## src/rtl/fetch_queue.sv

```systemverilog
// ============================================================================
// Module   : fetch_queue
// Summary  : Instruction-fetch front end with a DEPTH-entry queue to decode,
//            redirect handling, in-flight response drop and misaligned trap.
// Revision : 1.0
// ============================================================================
`default_nettype none

module fetch_queue #(
  parameter int              DEPTH    = 4,
  parameter int              XLEN     = 64,
  parameter int              ILEN     = 32,
  parameter logic [XLEN-1:0] RESET_PC = 64'h8000_0000
) (
  input  logic            clk,
  input  logic            reset,
  output logic            ireq_valid,
  output logic [XLEN-1:0] ireq_addr,
  input  logic            iresp_data_ok,
  input  logic [ILEN-1:0] iresp_data,
  input  logic            redirect_valid,
  input  logic [XLEN-1:0] redirect_pc,
  output logic            out_valid,
  input  logic            out_ready,
  output logic [XLEN-1:0] out_pc,
  output logic [ILEN-1:0] out_instr,
  output logic            out_fault
);

  localparam int                c_ptr_w    = $clog2(DEPTH);
  localparam logic [c_ptr_w:0]  c_full_cnt = (c_ptr_w + 1)'(DEPTH);
  localparam logic [XLEN-1:0]   c_step     = XLEN'(4);

  typedef enum logic [1:0] {
    ST_RUN  = 2'd0,
    ST_WAIT = 2'd1,
    ST_DROP = 2'd2,
    ST_HALT = 2'd3
  } state_t;

  state_t              r_state, w_state_nxt;
  logic [XLEN-1:0]     r_fetch_pc, w_fetch_pc_nxt;
  logic [XLEN-1:0]     r_inflight_pc;
  logic [XLEN-1:0]     r_pc_mem    [DEPTH];
  logic [ILEN-1:0]     r_instr_mem [DEPTH];
  logic [DEPTH-1:0]    r_fault_mem;
  logic [c_ptr_w-1:0]  r_rd_ptr, r_wr_ptr;
  logic [c_ptr_w:0]    r_count;

  logic w_full, w_req, w_push, w_push_fault, w_pop, w_flush;

  assign w_full = (r_count == c_full_cnt);
  assign w_pop  = out_valid & out_ready;

  always_comb begin
    w_state_nxt    = r_state;
    w_fetch_pc_nxt = r_fetch_pc;
    w_req          = 1'b0;
    w_push         = 1'b0;
    w_push_fault   = 1'b0;
    w_flush        = 1'b0;
    case (r_state)
      ST_RUN: begin
        if (redirect_valid) begin
          w_flush        = 1'b1;
          w_fetch_pc_nxt = redirect_pc;
        end else if (!w_full) begin
          if (r_fetch_pc[1:0] != 2'b00) begin
            w_push       = 1'b1;
            w_push_fault = 1'b1;
            w_state_nxt  = ST_HALT;
          end else begin
            w_req = 1'b1;
            if (iresp_data_ok) begin
              w_push         = 1'b1;
              w_fetch_pc_nxt = r_fetch_pc + c_step;
            end else begin
              w_state_nxt = ST_WAIT;
            end
          end
        end
      end
      ST_WAIT: begin
        w_req = 1'b1;
        if (redirect_valid) begin
          // A response arriving with the redirect is stale and simply dropped.
          w_flush        = 1'b1;
          w_fetch_pc_nxt = redirect_pc;
          w_state_nxt    = iresp_data_ok ? ST_RUN : ST_DROP;
        end else if (iresp_data_ok) begin
          w_push         = 1'b1;
          w_fetch_pc_nxt = r_fetch_pc + c_step;
          w_state_nxt    = ST_RUN;
        end
      end
      ST_DROP: begin
        w_req = 1'b1;
        if (redirect_valid) w_fetch_pc_nxt = redirect_pc;
        if (iresp_data_ok)  w_state_nxt    = ST_RUN;
      end
      ST_HALT: begin
        if (redirect_valid) begin
          w_flush        = 1'b1;
          w_fetch_pc_nxt = redirect_pc;
          w_state_nxt    = ST_RUN;
        end
      end
      default: w_state_nxt = ST_RUN;
    endcase
  end

  // The in-flight register keeps the bus address stable after fetch_pc moves on.
  assign ireq_valid = w_req & ~reset;
  assign ireq_addr  = (r_state == ST_RUN) ? r_fetch_pc : r_inflight_pc;

  always_ff @(posedge clk or posedge reset) begin
    if (reset) begin
      r_state       <= ST_RUN;
      r_fetch_pc    <= RESET_PC;
      r_inflight_pc <= RESET_PC;
    end else begin
      r_state    <= w_state_nxt;
      r_fetch_pc <= w_fetch_pc_nxt;
      if (w_req && (r_state == ST_RUN)) r_inflight_pc <= r_fetch_pc;
    end
  end

  always_ff @(posedge clk or posedge reset) begin
    if (reset) begin
      r_rd_ptr <= '0;
      r_wr_ptr <= '0;
      r_count  <= '0;
    end else if (w_flush) begin
      r_count  <= '0;
      r_rd_ptr <= r_wr_ptr;
    end else begin
      if (w_push) r_wr_ptr <= r_wr_ptr + c_ptr_w'(1);
      if (w_pop)  r_rd_ptr <= r_rd_ptr + c_ptr_w'(1);
      if (w_push && !w_pop)      r_count <= r_count + (c_ptr_w + 1)'(1);
      else if (!w_push && w_pop) r_count <= r_count - (c_ptr_w + 1)'(1);
    end
  end

  always_ff @(posedge clk) begin
    if (w_push) begin
      r_pc_mem[r_wr_ptr]    <= r_fetch_pc;
      r_instr_mem[r_wr_ptr] <= w_push_fault ? '0 : iresp_data;
      r_fault_mem[r_wr_ptr] <= w_push_fault;
    end
  end

  assign out_valid = (r_count != '0);
  assign out_pc    = out_valid ? r_pc_mem[r_rd_ptr] : '0;
  assign out_fault = out_valid & r_fault_mem[r_rd_ptr];
  assign out_instr = (out_valid && !r_fault_mem[r_rd_ptr]) ? r_instr_mem[r_rd_ptr] : '0;

endmodule

`default_nettype wire

```

## config.mk

```make
export PLATFORM = asap7
export DESIGN_NAME = fetch_queue
export DESIGN_NICKNAME = d
export VERILOG_FILES = /design/src/rtl/fetch_queue.sv
export SDC_FILE = /design/constraint.sdc
export NUM_CORES = 1
export LEC_CHECK = 0
export CAP_MARGIN = 40
export CORE_ASPECT_RATIO = 0.8
export CORE_MARGIN = 2
export CORE_UTILIZATION = 55
export CORNER = TC
export CTS_CLUSTER_DIAMETER = 5
export DETAILED_ROUTE_END_ITERATION = 6
export DONT_BUFFER_PORTS = 1
export PLACE_DENSITY = 0.79
export RECOVER_POWER = 50
export SYNTH_ARGS = -nofsm -noshare
export SYNTH_HDL_FRONTEND = slang
export SYNTH_SLANG_ARGS = --single-unit
export TNS_END_PERCENT = 20
```

## constraint.sdc

```tcl
# times in ps, capacitances in fF
create_clock -name clk -period 1520 [get_ports clk]
set_input_delay 304 -clock clk [delete_from_list [all_inputs] [get_ports clk]]
set_output_delay 304 -clock clk [all_outputs]
set_load 1 [all_outputs]
```

# Word level (Yosys, flattened, before mapping)
# Memory sizes are Yosys's and may differ from the RTL's.
# Cells that the tools add are included.
# totals
regBits,141
ramBits,384
in_bits,101
out_inout_bits,163
word_cells,100
memories,2
# memory_table
memory,words,word_bits,rd,rd_ports_with_merged_regs,write_ports,line,text
r_pc_mem,4,64,1,0,1,44,logic [XLEN-1:0] r_pc_mem [DEPTH];
r_instr_mem,4,32,1,0,1,45,logic [ILEN-1:0] r_instr_mem [DEPTH];
# classes
add_sub_neg,5
magnitude_cmp,3
n_eq_ne,11
mux,48
n_bitwise,5
reduce_logical,19
# op_table
operator,count
$mux 64,8
$pmux 64 s3,1
$add 64x3->64 const B,1
$mux 32,2
$mux 2,10
$mux 1,18
$mux 3,3
$ne 3x3->1 const B,3
$pmux 2 s4,1
$lt 2x3->1 const B,2
$ne 2x2->1 const B,3
$reduce_bool 3->1,2
$logic_and 1x1->1,5
$add 2x1->2 const B,2
$bwmux 4,1
$eq 2x2->1 const B,2
$pmux 1 s2,2
$reduce_and 4->1,1
$reduce_bool 2->1,2
$reduce_or 2->1,2
$add 3x1->3 const B,1
$and 1x1->1,3
$eq 3x3->1 const B,1
$logic_not 1->1,3
other kinds (11),12

# Longest topological paths before layout
# Gate-level depths: netlist of run 1.
# logic_depth
depth_word,10
depth_mapped,10
mapped_depth_nobuf,6

# Worst setup path after synthesis of run 1
# OpenSTA, ideal clock, no wires.
# synth_path
path_kind,input -> output
startpoint,input reset
endpoint,output ireq_valid
arrival_ps,804.5
required_time_ps,1216.0
setup_slack_ps,411.5
stages,2
n_path_buf,0
cell_sequence,INVx1 -> OA21x2
# synth_between
elab_chain_cells,2
# synth_lines
item,line,text
from (decl),16,"input logic reset,"
$not 1->1,113,assign ireq_valid = w_req & ~reset;
$and 1x1->1,113,
to (decl),17,"output logic ireq_valid,"
# Every way passes these cells.

# Worst setup path in the final report of run 1
# Ends and elaborated chain as after synthesis.

==> results.yml, run 1 <==
floorplan:
  fp.dieH_um: 27.78
  placeableCoreArea_sq_um: 696.4
  floorplan.initialDensity: 0.5582
  io_pins: 264
  die_width_um: 33.72
  die-area_sq_um: 936.7
  rows: 87
sta:
  fin_worst_hold_slack_ps: 53.68
  finalSetupViolCount: 0
  min_period_over_period: 0.5815
  fmax_mhz: 1131
  number_of_slew_limit_violations_in_the_final_report: 226
  max_slew_margin: -0.6826
  final.setup.tns_ps: 0
  timing_hold_violations_final: 0
  final.setup_skew_ps: 12.91
  worst_slew_pin_slew_ps: 538.4
  post-route-min-period_ps: 883.9
  rsz0062_at_grt: "no"
clocking:
  htree_num_levels: 2
  ctsLongestPathBuffers: 3
  cts_buffers: 59
  cts.hold.buffers_added: 0
  cells_resized_by_post_cts_repair: 0
  cts_num_sinks: 525
  clock_tree.root_cell: "BUFx8_ASAP7_75t_R"
  cts.reportedPaths.clkPinSlew_ps: 13
  source_to_sink_clock_delay_at_the_later_pin_of_the_worst_skew_pair_ps: 110
  cts_tree: "done"
  cts_setup_buffers: 0
layout:
  fillCellCount: 3336
  final_layout_size_suffix_gt1_frac: 0.3238
  layout.nets: 3024
  area_delta_synth_final_pct: 6.917
  layout.cells.most_common: "DFFHQNx1_ASAP7_75t_R"
  antenna_cells_inserted: 0
  final_cell_mix: "DFFHQNx1_ASAP7_75t_R, NAND2x1_ASAP7_75t_R, OA21x2_ASAP7_75t_R, AND2x2_ASAP7_75t_R, AOI21x1_ASAP7_75t_R"
routing:
  route.detailed.drc: 0
  drt_pass1_iterations: 6
  wl_per_cell_um: 2.939
  drt_iter0_drc: 807
  routed_via_density: 8.479
  drt-total-wl_mm: 9.382
  final_antenna_violating_net_count: 0
  vias: 27070
grt:
  pin_count_of_the_biggest_net_entering_global_routing: 99
  global_route.overflow_total: 0
  number_of_global_route_vias_before_repair: 24270
  wire_length_of_the_first_global_routing_pass_mm: 13.95
  grt_total_usage: 0.1161
min_path:
  min_to: "r_pc_mem[2][38]"
  worst_hold_path.num_cells: 1
  holdCritStartpoint: "r_pc_mem[2][38]"
  worst_hold_class: "reg2reg"
pwr:
  switchingPower_mw: 0.8466
  pwr_density_cell_nw_per_um2: 5756
  pwr-share-clk: 0.224
  power.static_leakage_nw: 344.9
  share_comb_of_total_power: 0.389
  p_int_mw: 1.545
  seq_power_share: 0.387
  switching_share: 0.3539
  worst_ir_drop_vdd_mv: 2.258
setup_path:
  crit_path_cell_trace: "INVx1, OA21x2"
  cp.arrival_ps: 580
  crit-reg2reg-launch: "r_state[0]"
  critPathKind: "in2out"
  critPathMaxStageDelay_ps: 181
  timing.critical_path.max_delay_family: "buffers and inverters"
  timing.critical_path.from_type: "primary input"
  r2r_setup_slack_ps: 826
  timing.reg2reg.worst_path_depth: 7
  r2r_end: "r_pc_mem[0][16]"
  critPathRequiredTime_ps: 1216
  crit_path_end_kind: "output port"
  crit_fanout: 50
  critPathBufInv: 1
  critical-path-slowest-cell: "INVx1_ASAP7_75t_R"
yosys:
  share_of_the_synthesized_area_in_the_top_cell_type: 0.2911
  postSynth.topFlopCell: "DFFHQNx1_ASAP7_75t_R"
  synth_seq_area_share: 0.4247
  yosysTopAreaCell: "DFFHQNx1_ASAP7_75t_R"
  synth-seq-cells: 525
  postSynthCellCount: 2968
  yosysWarnings: 1
  synth-async-reset-ratio: 0.2610
  post_synth_main_area_contributors: "DFFHQNx1_ASAP7_75t_R, DFFASRHQNx1_ASAP7_75t_R, NAND2x1_ASAP7_75t_R, OA21x2_ASAP7_75t_R, AOI21x1_ASAP7_75t_R"
  yosysUniqueCellTypes: 37
  synth.cell_area_sq_um: 388.7
  syn-mean-instance-area_sq_um: 0.1310
placement:
  dp_hpwl_mm: 6.008
  io_buffers: 0
  finalWeightedCongestion: 0.5674
run_status:
  status: "finished with violations"
  failing_checks: "capacitance limit, slew limit"
run:
  maxCapViolations: 1
==> power groups by stage <==
stage                     clock network, mW  registers (mW)  logic (mW)
final                                 0.536           0.926       0.930
after global routing                  0.551           0.938       0.977
after CTS                             0.536           0.925       0.926
after detailed placement                  0           0.936       0.921
after global placement                    0           0.930       0.886
after floorplan                           0           0.869       0.877
==> cells in the mapped netlist (2+ instances only) <==
library cell and n:
AO22x1_ASAP7_75t_R 2, OAI21x1_ASAP7_75t_R 16, OR4x1_ASAP7_75t_R 39, NOR3x1_ASAP7_75t_R 2, BUFx3_ASAP7_75t_R 6, OR3x1_ASAP7_75t_R 48
BUFx6f_ASAP7_75t_R 5, OR2x2_ASAP7_75t_R 18, INVx1_ASAP7_75t_R 226, AOI21x1_ASAP7_75t_R 226, AOI211x1_ASAP7_75t_R 5, AND2x2_ASAP7_75t_R 266
DFFHQNx1_ASAP7_75t_R 388, AOI22x1_ASAP7_75t_R 31, AND3x1_ASAP7_75t_R 67, OR5x1_ASAP7_75t_R 11, OA211x2_ASAP7_75t_R 202, OA21x2_ASAP7_75t_R 294
OA222x2_ASAP7_75t_R 4, OAI22x1_ASAP7_75t_R 27, OA22x2_ASAP7_75t_R 5, AO21x1_ASAP7_75t_R 185, AO221x1_ASAP7_75t_R 3, AND4x1_ASAP7_75t_R 3
DFFASRHQNx1_ASAP7_75t_R 137, XNOR2x2_ASAP7_75t_R 4, BUFx2_ASAP7_75t_R 283, NAND2x1_ASAP7_75t_R 378, NOR2x1_ASAP7_75t_R 79
==> worst max-delay path by stage <==
stage / from / endpoint / slack, ps / cells after the start
final: reset / ireq_valid / 636 / 2
after global routing: reset / ireq_valid / 616 / 2
after CTS: r_rd_ptr[0] / out_instr[6] / 755 / 7
after detailed placement: redirect_valid / r_pc_mem[0][24] / 695 / 7
after global placement: redirect_valid / r_pc_mem[0][24] / 700 / 7
after floorplan: reset / ireq_valid / 412 / 2
==> metal layers <==
metal,GRT usage,wire length (um),up-vias
M1,-,-,9740
M2,0.2534,3138,14930
M3,0.2278,4403,2032
M4,0.05227,1376,361
M5,0.03561,462,4
M6,0,0,0
M7,0,0,-
==> kinds of logic (layout without fill, tap and decap cells) <==
group | after synthesis | count (layout) | synth area share
simple gates | 913 | 913 | 0.2085
buf+inv | 521 | 391 | 0.08203
compound gates | 1003 | 1003 | 0.2826
xor+xnor | 5 | 5 | 0.002063
flops | 525 | 525 | 0.4247
other cells | 1 | 137 | 0.0001125
==> metrics by stage <==
step | setup WS [ps] | utilization | instance area (sq um) | cells | power [mW]
after floorplan | 411.5 | - | 394.7 | 3104 | 1.746
after global placement | 700.2 | 0.5496 | 382.7 | 3065 | 1.816
after detailed placement | 695.2 | 0.5549 | 386.4 | 3074 | 1.857
after CTS | 755.3 | 0.5962 | 415.2 | 3186 | 2.387
after global routing | 616.1 | 0.5968 | 415.6 | 3192 | 2.466
final | 636.1 | 0.5968 | 415.6 | 3192 | 2.392
==> final cells by class <==
| type | instances | area, sq um | area share |
|---|---|---|---|
| timing repair buffer | 53 | 7.815 | 0.01880 |
| clock inverter | 33 | 6.094 | 0.01466 |
| inverter | 226 | 9.914 | 0.02386 |
| sequential | 525 | 165.1 | 0.3972 |
| tie | 137 | 5.992 | 0.01442 |
| multi-input combinational | 1921 | 191.7 | 0.4613 |
| tap | 218 | 6.357 | 0.01530 |
| clock buffer | 79 | 22.64 | 0.05448 |
==> flip-flops by register name, indices dropped and copies added (netlist names) <==
name / flops
r_instr_mem: 128
r_inflight_pc: 64
r_count: 3
r_rd_ptr: 2
r_state: 2
r_fault_mem: 4
r_pc_mem: 256
r_wr_ptr: 2
r_fetch_pc: 64
==> worst reg2reg max path, stage delays in order, from the launching register on <==
cell and delay, ps:
DFFASRHQNx1_ASAP7_75t_R 60, BUFx2_ASAP7_75t_R 115, INVx1_ASAP7_75t_R 53, OR3x1_ASAP7_75t_R 54, NAND3x1_ASAP7_75t_R 39, OR3x1_ASAP7_75t_R 31, BUFx2_ASAP7_75t_R 165, OA21x2_ASAP7_75t_R 156
Power figures use the tool's default switching activity.
==> run 2, diff against run 1 <==
--- a/config.mk
+++ b/config.mk
@@ -5,6 +5,7 @@
 export SDC_FILE = /design/constraint.sdc
 export NUM_CORES = 1
 export LEC_CHECK = 0
+export ABC_AREA = 1
 export CAP_MARGIN = 40
 export CORE_ASPECT_RATIO = 0.8
 export CORE_MARGIN = 2
@@ -13,7 +14,7 @@
 export CTS_CLUSTER_DIAMETER = 5
 export DETAILED_ROUTE_END_ITERATION = 6
 export DONT_BUFFER_PORTS = 1
-export PLACE_DENSITY = 0.79
+export PLACE_DENSITY = 0.82
 export RECOVER_POWER = 50
 export SYNTH_ARGS = -nofsm -noshare
 export SYNTH_HDL_FRONTEND = slang
==> constraint.sdc (replaced) <==
# times in ps, capacitances in fF
create_clock -name clk -period 756 [get_ports clk]
set_input_delay 151.2 -clock clk [delete_from_list [all_inputs] [get_ports clk]]
set_output_delay 151.2 -clock clk [all_outputs]
set_load 1 [all_outputs]
==> results.yml, run 2 <==
run_status:
  status: "finished with violations"
  failing_checks: "capacitance limit, slew limit"
clocking:
  cts_setup_buffers: 0
  cts_tree: "done"
  cts.hold.buffers_added: 0
  cts.reportedPaths.clkPinSlew_ps: 14
  cts_buffers: 59
  source_to_sink_clock_delay_at_the_later_pin_of_the_worst_skew_pair_ps: 105
  clock_tree.root_cell: "BUFx8_ASAP7_75t_R"
  cts_num_sinks: 525
  htree_num_levels: 2
  cells_resized_by_post_cts_repair: 0
  ctsLongestPathBuffers: 3
sta:
  timing_hold_violations_final: 0
  post-route-min-period_ps: 666.9
  finalSetupViolCount: 0
  fmax_mhz: 1500
  timing.final.ws_setup_ps: 89.12
  min_period_over_period: 0.8821
  number_of_slew_limit_violations_in_the_final_report: 507
  final.setup_skew_ps: 13.02
  worst_slew_pin_slew_ps: 650.7
  max_slew_margin: -1.033
  rsz0062_at_grt: "no"
  final.setup.tns_ps: 0
pwr:
  pwr_density_cell_nw_per_um2: 12830
  power.total_mw: 5.302
  power.static_leakage_nw: 308.7
  worst_ir_drop_vdd_mv: 3.839
yosys:
  synth.cell_area_sq_um: 387.2
  synth-async-reset-ratio: 0.2610
  yosysTopAreaCell: "DFFHQNx1_ASAP7_75t_R"
  syn-mean-instance-area_sq_um: 0.1316
  yosysWarnings: 1
  postSynth.topFlopCell: "DFFHQNx1_ASAP7_75t_R"
  post_synth_main_area_contributors: "DFFHQNx1_ASAP7_75t_R, AO21x1_ASAP7_75t_R, DFFASRHQNx1_ASAP7_75t_R, NOR2x1_ASAP7_75t_R, NAND2x1_ASAP7_75t_R"
  yosysUniqueCellTypes: 37
  yosys-top-cells-count: "AO21x1_ASAP7_75t_R, NOR2x1_ASAP7_75t_R, DFFHQNx1_ASAP7_75t_R, NAND2x1_ASAP7_75t_R, OA21x2_ASAP7_75t_R"
  synth-seq-cells: 525
  library_cell_with_the_highest_instance_count_after_synthesis: "AO21x1_ASAP7_75t_R"
  postSynthCellCount: 2941
  synth_seq_area_share: 0.4264
  share_of_the_synthesized_area_in_the_top_cell_type: 0.2922
floorplan:
  io_pins: 264
  die-area_sq_um: 933.5
  fp.dieH_um: 27.73
  rows: 87
  placeableCoreArea_sq_um: 695.1
  floorplan.initialDensity: 0.5570
  die_width_um: 33.66
setup_path:
  cp.arrival_ps: 758
  critPathKind: "reg2reg"
  crit_fanout: 78
  crit_path_cell_trace: "AND2x2, OA21x2, NAND2x1, AOI21x1, AND3x1, BUFx2, NOR2x1, AO21x1"
  timing.critical_path.from_type: "flip-flop"
  crit_path_end_kind: "flip-flop"
  critPathRequiredTime_ps: 847
  critical-path-slowest-cell: "BUFx2_ASAP7_75t_R"
  critPathMaxStageDelay_ps: 135
layout:
  fillCellCount: 3214
  biggestRegsByFlops: "r_pc_mem: 256 flops, r_instr_mem: 128 flops"
  largest_register_ff_count: 256
  layout.nets: 3061
  antenna_cells_inserted: 0
  layout.cells.most_common: "AO21x1_ASAP7_75t_R"
  final_cell_mix: "AO21x1_ASAP7_75t_R, NOR2x1_ASAP7_75t_R, DFFHQNx1_ASAP7_75t_R, NAND2x1_ASAP7_75t_R, OA21x2_ASAP7_75t_R"
  largest_register: "r_pc_mem"
  final_layout_size_suffix_gt1_frac: 0.1651
  area_delta_synth_final_pct: 6.733
grt:
  wire_length_of_the_first_global_routing_pass_mm: 13.24
  pin_count_of_the_biggest_net_entering_global_routing: 166
  global_route.overflow_total: 0
  number_of_global_route_vias_before_repair: 23580
  grt_total_usage: 0.1083
routing:
  route.detailed.drc: 0
  drt_pass1_iterations: 4
  drt-m2-wl_mm: 3.087
  final_antenna_violating_net_count: 0
  vias: 26190
  detailroute.wirelength.m3_mm: 4.101
  wl_m4_mm: 1.148
  drt-total-wl_mm: 8.711
  wl_per_cell_um: 2.699
  routed_via_density: 8.114
  drt_iter0_drc: 645
placement:
  finalWeightedCongestion: 0.5690
  io_buffers: 0
  dp_hpwl_mm: 5.910
  place_worst_setup_slack_ps: 234.3
run:
  maxCapViolations: 1
min_path:
  worst_hold_class: "in2reg"
-- run 2: changes by cell type after synthesis, moves of 40 or more --
cell / delta
AND2x2_ASAP7_75t_R: -204
AO21x1_ASAP7_75t_R: +518
OAI21x1_ASAP7_75t_R: +63
BUFx3_ASAP7_75t_R: +41
OA21x2_ASAP7_75t_R: -40
NOR2x1_ASAP7_75t_R: +362
BUFx2_ASAP7_75t_R: -134
INVx1_ASAP7_75t_R: -129
OA211x2_ASAP7_75t_R: -202
AOI21x1_ASAP7_75t_R: -66
NAND2x1_ASAP7_75t_R: -72
OR3x1_ASAP7_75t_R: -44
AND3x1_ASAP7_75t_R: -49
-- run 2: layout make-up --
| type | instances | area (sq um) | share of cell area |
|---|---|---|---|
| Clock buffer | 78 | 21.90 | 0.05300 |
| Sequential cell | 525 | 165.1 | 0.3995 |
| Inverter | 99 | 4.491 | 0.01087 |
| Tie cell | 137 | 5.992 | 0.01450 |
| Timing Repair Buffer | 45 | 4.986 | 0.01207 |
| Multi-Input combinational cell | 2093 | 196.9 | 0.4766 |
| Tap cell | 218 | 6.357 | 0.01538 |
| Clock inverter | 33 | 7.480 | 0.01810 |
-- run 2: path summary, 6_finish.rpt --
path | from | endpoint | slack, ps | cells after the start
worst max-delay path | r_state[0] | r_pc_mem[2][41] | 89 | 8
worst min-delay path | redirect_pc[30] | r_fetch_pc[30] | 50 | 2
worst max register to register | r_state[0] | r_pc_mem[2][41] | 89 | 8
worst min register to register | r_inflight_pc[1] | r_inflight_pc[1] | 63 | 1
max in group asynchronous | reset | r_fetch_pc[31] | 377 | 2
min in group asynchronous | reset | r_fetch_pc[43] | 130 | 2
-- run 2: cell families after synthesis --
group | after synthesis | share of synthesized area
buffers and inverters | 322 | 0.06421
other | 1 | 0.0001130
XOR/XNOR | 7 | 0.002900
AO/OA/AOI/OAI | 1217 | 0.3056
AND/OR/NAND/NOR | 869 | 0.2008
flip-flops | 525 | 0.4264
-- run 2: layer usage --
layer | global-route usage | up-vias | part of all wire
M3 | 0.2120 | 1751 | 0.47
M6 | 0 | 0 | 0.00023
M2 | 0.2486 | 14370 | 0.35
M5 | 0.02914 | 2 | 0.043
M4 | 0.04007 | 317 | 0.13
M7 | 0 | - | 0
M1 | - | 9749 | -
-- run 2: worst max-delay path, delay by kind of cell, from the launching register on --
kind / cells / cell delay [ps]
AO/OA/AOI/OAI: 3 / 123
buffers and inverters: 1 / 135
flip-flops: 1 / 72
AND/OR/NAND/NOR: 4 / 217
-- run 2: report_power, final --
group          internal (mW)  switching, mW
sequential              1.54          0.348
combinational           1.10           1.26
clock                  0.641          0.416
total                   3.28           2.03
-- run 2: through the flow --
step	cell area (sq um)	utilization	hold WS (ps)	std cells
detailed placement	385.0	0.5539	61.90	3116
global placement	383.9	0.5523	62.05	3112
global route	413.2	0.5945	41.44	3228
floorplan	393.1	-	59.63	3077
finish	413.2	0.5945	50.21	3228
CTS	414.4	0.5962	45.88	3227
==> run 3, diff against run 2 <==
--- a/config.mk
+++ b/config.mk
@@ -9,13 +9,14 @@
 export CAP_MARGIN = 40
 export CORE_ASPECT_RATIO = 0.8
 export CORE_MARGIN = 2
-export CORE_UTILIZATION = 55
+export CORE_UTILIZATION = 58
 export CORNER = TC
 export CTS_CLUSTER_DIAMETER = 5
 export DETAILED_ROUTE_END_ITERATION = 6
 export DONT_BUFFER_PORTS = 1
-export PLACE_DENSITY = 0.82
+export PLACE_DENSITY = 0.88
 export RECOVER_POWER = 50
+export SLEW_MARGIN = 20
 export SYNTH_ARGS = -nofsm -noshare
 export SYNTH_HDL_FRONTEND = slang
 export SYNTH_SLANG_ARGS = --single-unit
==> results.yml, run 3 (synthesized netlist as in run 2, its figures left out) <==
sta:
  rsz0062_at_grt: "no"
  final.setup_skew_ps: 11.64
  fmax_mhz: 1430
  post-route-min-period_ps: 699.3
  max_slew_margin: -0.9075
  timing_hold_violations_final: 0
  min_period_over_period: 0.9250
  final.setup.tns_ps: 0
  timing.final.ws_setup_ps: 56.68
  worst_slew_pin_slew_ps: 610.4
  fin_worst_hold_slack_ps: 51.57
  number_of_slew_limit_violations_in_the_final_report: 273
  finalSetupViolCount: 0
grt:
  grt_total_usage: 0.1125
  global_route.overflow_total: 0
  pin_count_of_the_biggest_net_entering_global_routing: 127
  wire_length_of_the_first_global_routing_pass_mm: 13.15
  number_of_global_route_vias_before_repair: 23710
setup_path:
  critPathKind: "reg2reg"
  cp.arrival_ps: 789
  critPathBufInv: 1
  crit_path_cell_trace: "AND2x2, OA21x2, NAND2x1, AOI21x1, AND3x1, BUFx10, NOR2x1, AO21x1"
  critPathMaxStageDelay_ps: 142
  critical-path-slowest-cell: "AND2x2_ASAP7_75t_R"
  crit_path_end_kind: "flip-flop"
  critPathRequiredTime_ps: 846
  crit_fanout: 70
  timing.critical_path.max_delay_family: "simple AND/OR/NAND/NOR gates"
  timing.critical_path.from_type: "flip-flop"
routing:
  wl_per_cell_um: 2.680
  route.detailed.drc: 0
  routed_via_density: 8.253
  drt-total-wl_mm: 8.616
  drt_iter0_drc: 651
  drt_pass1_iterations: 5
  vias: 26530
  final_antenna_violating_net_count: 0
floorplan:
  floorplan.initialDensity: 0.5931
  placeableCoreArea_sq_um: 652.8
  fp.dieH_um: 27.11
  die_width_um: 32.89
  io_pins: 264
  rows: 84
  die-area_sq_um: 891.4
clocking:
  ctsLongestPathBuffers: 3
  cells_resized_by_post_cts_repair: 0
  htree_num_levels: 2
  cts_tree: "done"
  source_to_sink_clock_delay_at_the_later_pin_of_the_worst_skew_pair_ps: 105
  cts_setup_buffers: 0
  cts.hold.buffers_added: 0
  clock_tree.root_cell: "BUFx8_ASAP7_75t_R"
  cts_num_sinks: 525
  cts.reportedPaths.clkPinSlew_ps: 13
  cts_buffers: 55
placement:
  io_buffers: 0
  place_worst_setup_slack_ps: 198.1
  dp_hpwl_mm: 5.934
  finalWeightedCongestion: 0.5611
layout:
  largest_register_ff_count: 256
  fillCellCount: 2939
  layout.nets: 3059
  final_layout_size_suffix_gt1_frac: 0.1631
  layout.cells.most_common: "AO21x1_ASAP7_75t_R"
  antenna_cells_inserted: 0
  biggestRegsByFlops: "r_pc_mem: 256 flops, r_instr_mem: 128 flops"
  final_cell_mix: "AO21x1_ASAP7_75t_R, NOR2x1_ASAP7_75t_R, DFFHQNx1_ASAP7_75t_R, NAND2x1_ASAP7_75t_R, OA21x2_ASAP7_75t_R"
  postLayoutCoreUtil: 0.6291
  area_delta_synth_final_pct: 6.067
  largest_register: "r_pc_mem"
run:
  maxCapViolations: 1
pwr:
  pwr_density_cell_nw_per_um2: 12720
  power.static_leakage_nw: 306.7
  worst_ir_drop_vdd_mv: 4.671
min_path:
  worst_hold_class: "in2reg"
run_status:
  failing_checks: "capacitance limit, slew limit"
  status: "finished with violations"
[run 3: cell count changes in the layout (fill, tap and decap cells not counted), sizes merged]
| cell | change |
|---|---|
| BUF | -2 |
| CKINVDC | -2 |
| INV | -2 |
[run 3: final cells by class]
cell class	instances	area, sq um	area share
multi-input cells	2093	196.9	0.4796
clock buffers	74	20.53	0.04999
repair buffers	47	5.016	0.01221
flip-flops and latches	525	165.1	0.4020
clock inverters	29	6.459	0.01573
well taps	211	6.153	0.01498
tie cells	137	5.992	0.01459
inverters	99	4.476	0.01090
[run 3: per-layer routing]
metal,wire [um],vias to the layer above,track usage,part of all wire
M1,-,9741,-,-
M2,2949,14530,0.2543,0.34
M3,4082,1960,0.2231,0.47
M4,1167,307,0.04026,0.14
M5,416,0,0.03276,0.048
M6,0,0,0,0
M7,0,-,0,0
[run 3: power by group]
group / internal (mW) / switching, mW
combinational: 1.08 / 1.26
clock: 0.599 / 0.394
sequential: 1.54 / 0.351
[run 3: through the flow]
| step | cells | total power, mW | cell area [sq um] |
|---|---|---|---|
| after floorplan | 3077 | 3.994 | 393.1 |
| after global placement | 3108 | 4.175 | 384.0 |
| after detailed placement | 3112 | 4.236 | 385.2 |
| after CTS | 3215 | 5.224 | 412.2 |
| after global routing | 3215 | 5.397 | 410.6 |
| final | 3215 | 5.224 | 410.6 |
[run 3: final timing paths]
| check | start | endpoint | slack, ps | depth (start not counted) |
|---|---|---|---|---|
| worst min register to register | r_inflight_pc[1] | r_inflight_pc[1] | 63 | 1 |
| min in group asynchronous | reset | r_inflight_pc[33] | 128 | 1 |
| worst max register to register | r_state[0] | r_pc_mem[2][35] | 57 | 8 |
| max in group asynchronous | reset | r_inflight_pc[20] | 306 | 4 |
| worst max-delay path | r_state[0] | r_pc_mem[2][35] | 57 | 8 |
| worst min-delay path | redirect_pc[21] | r_fetch_pc[21] | 52 | 2 |
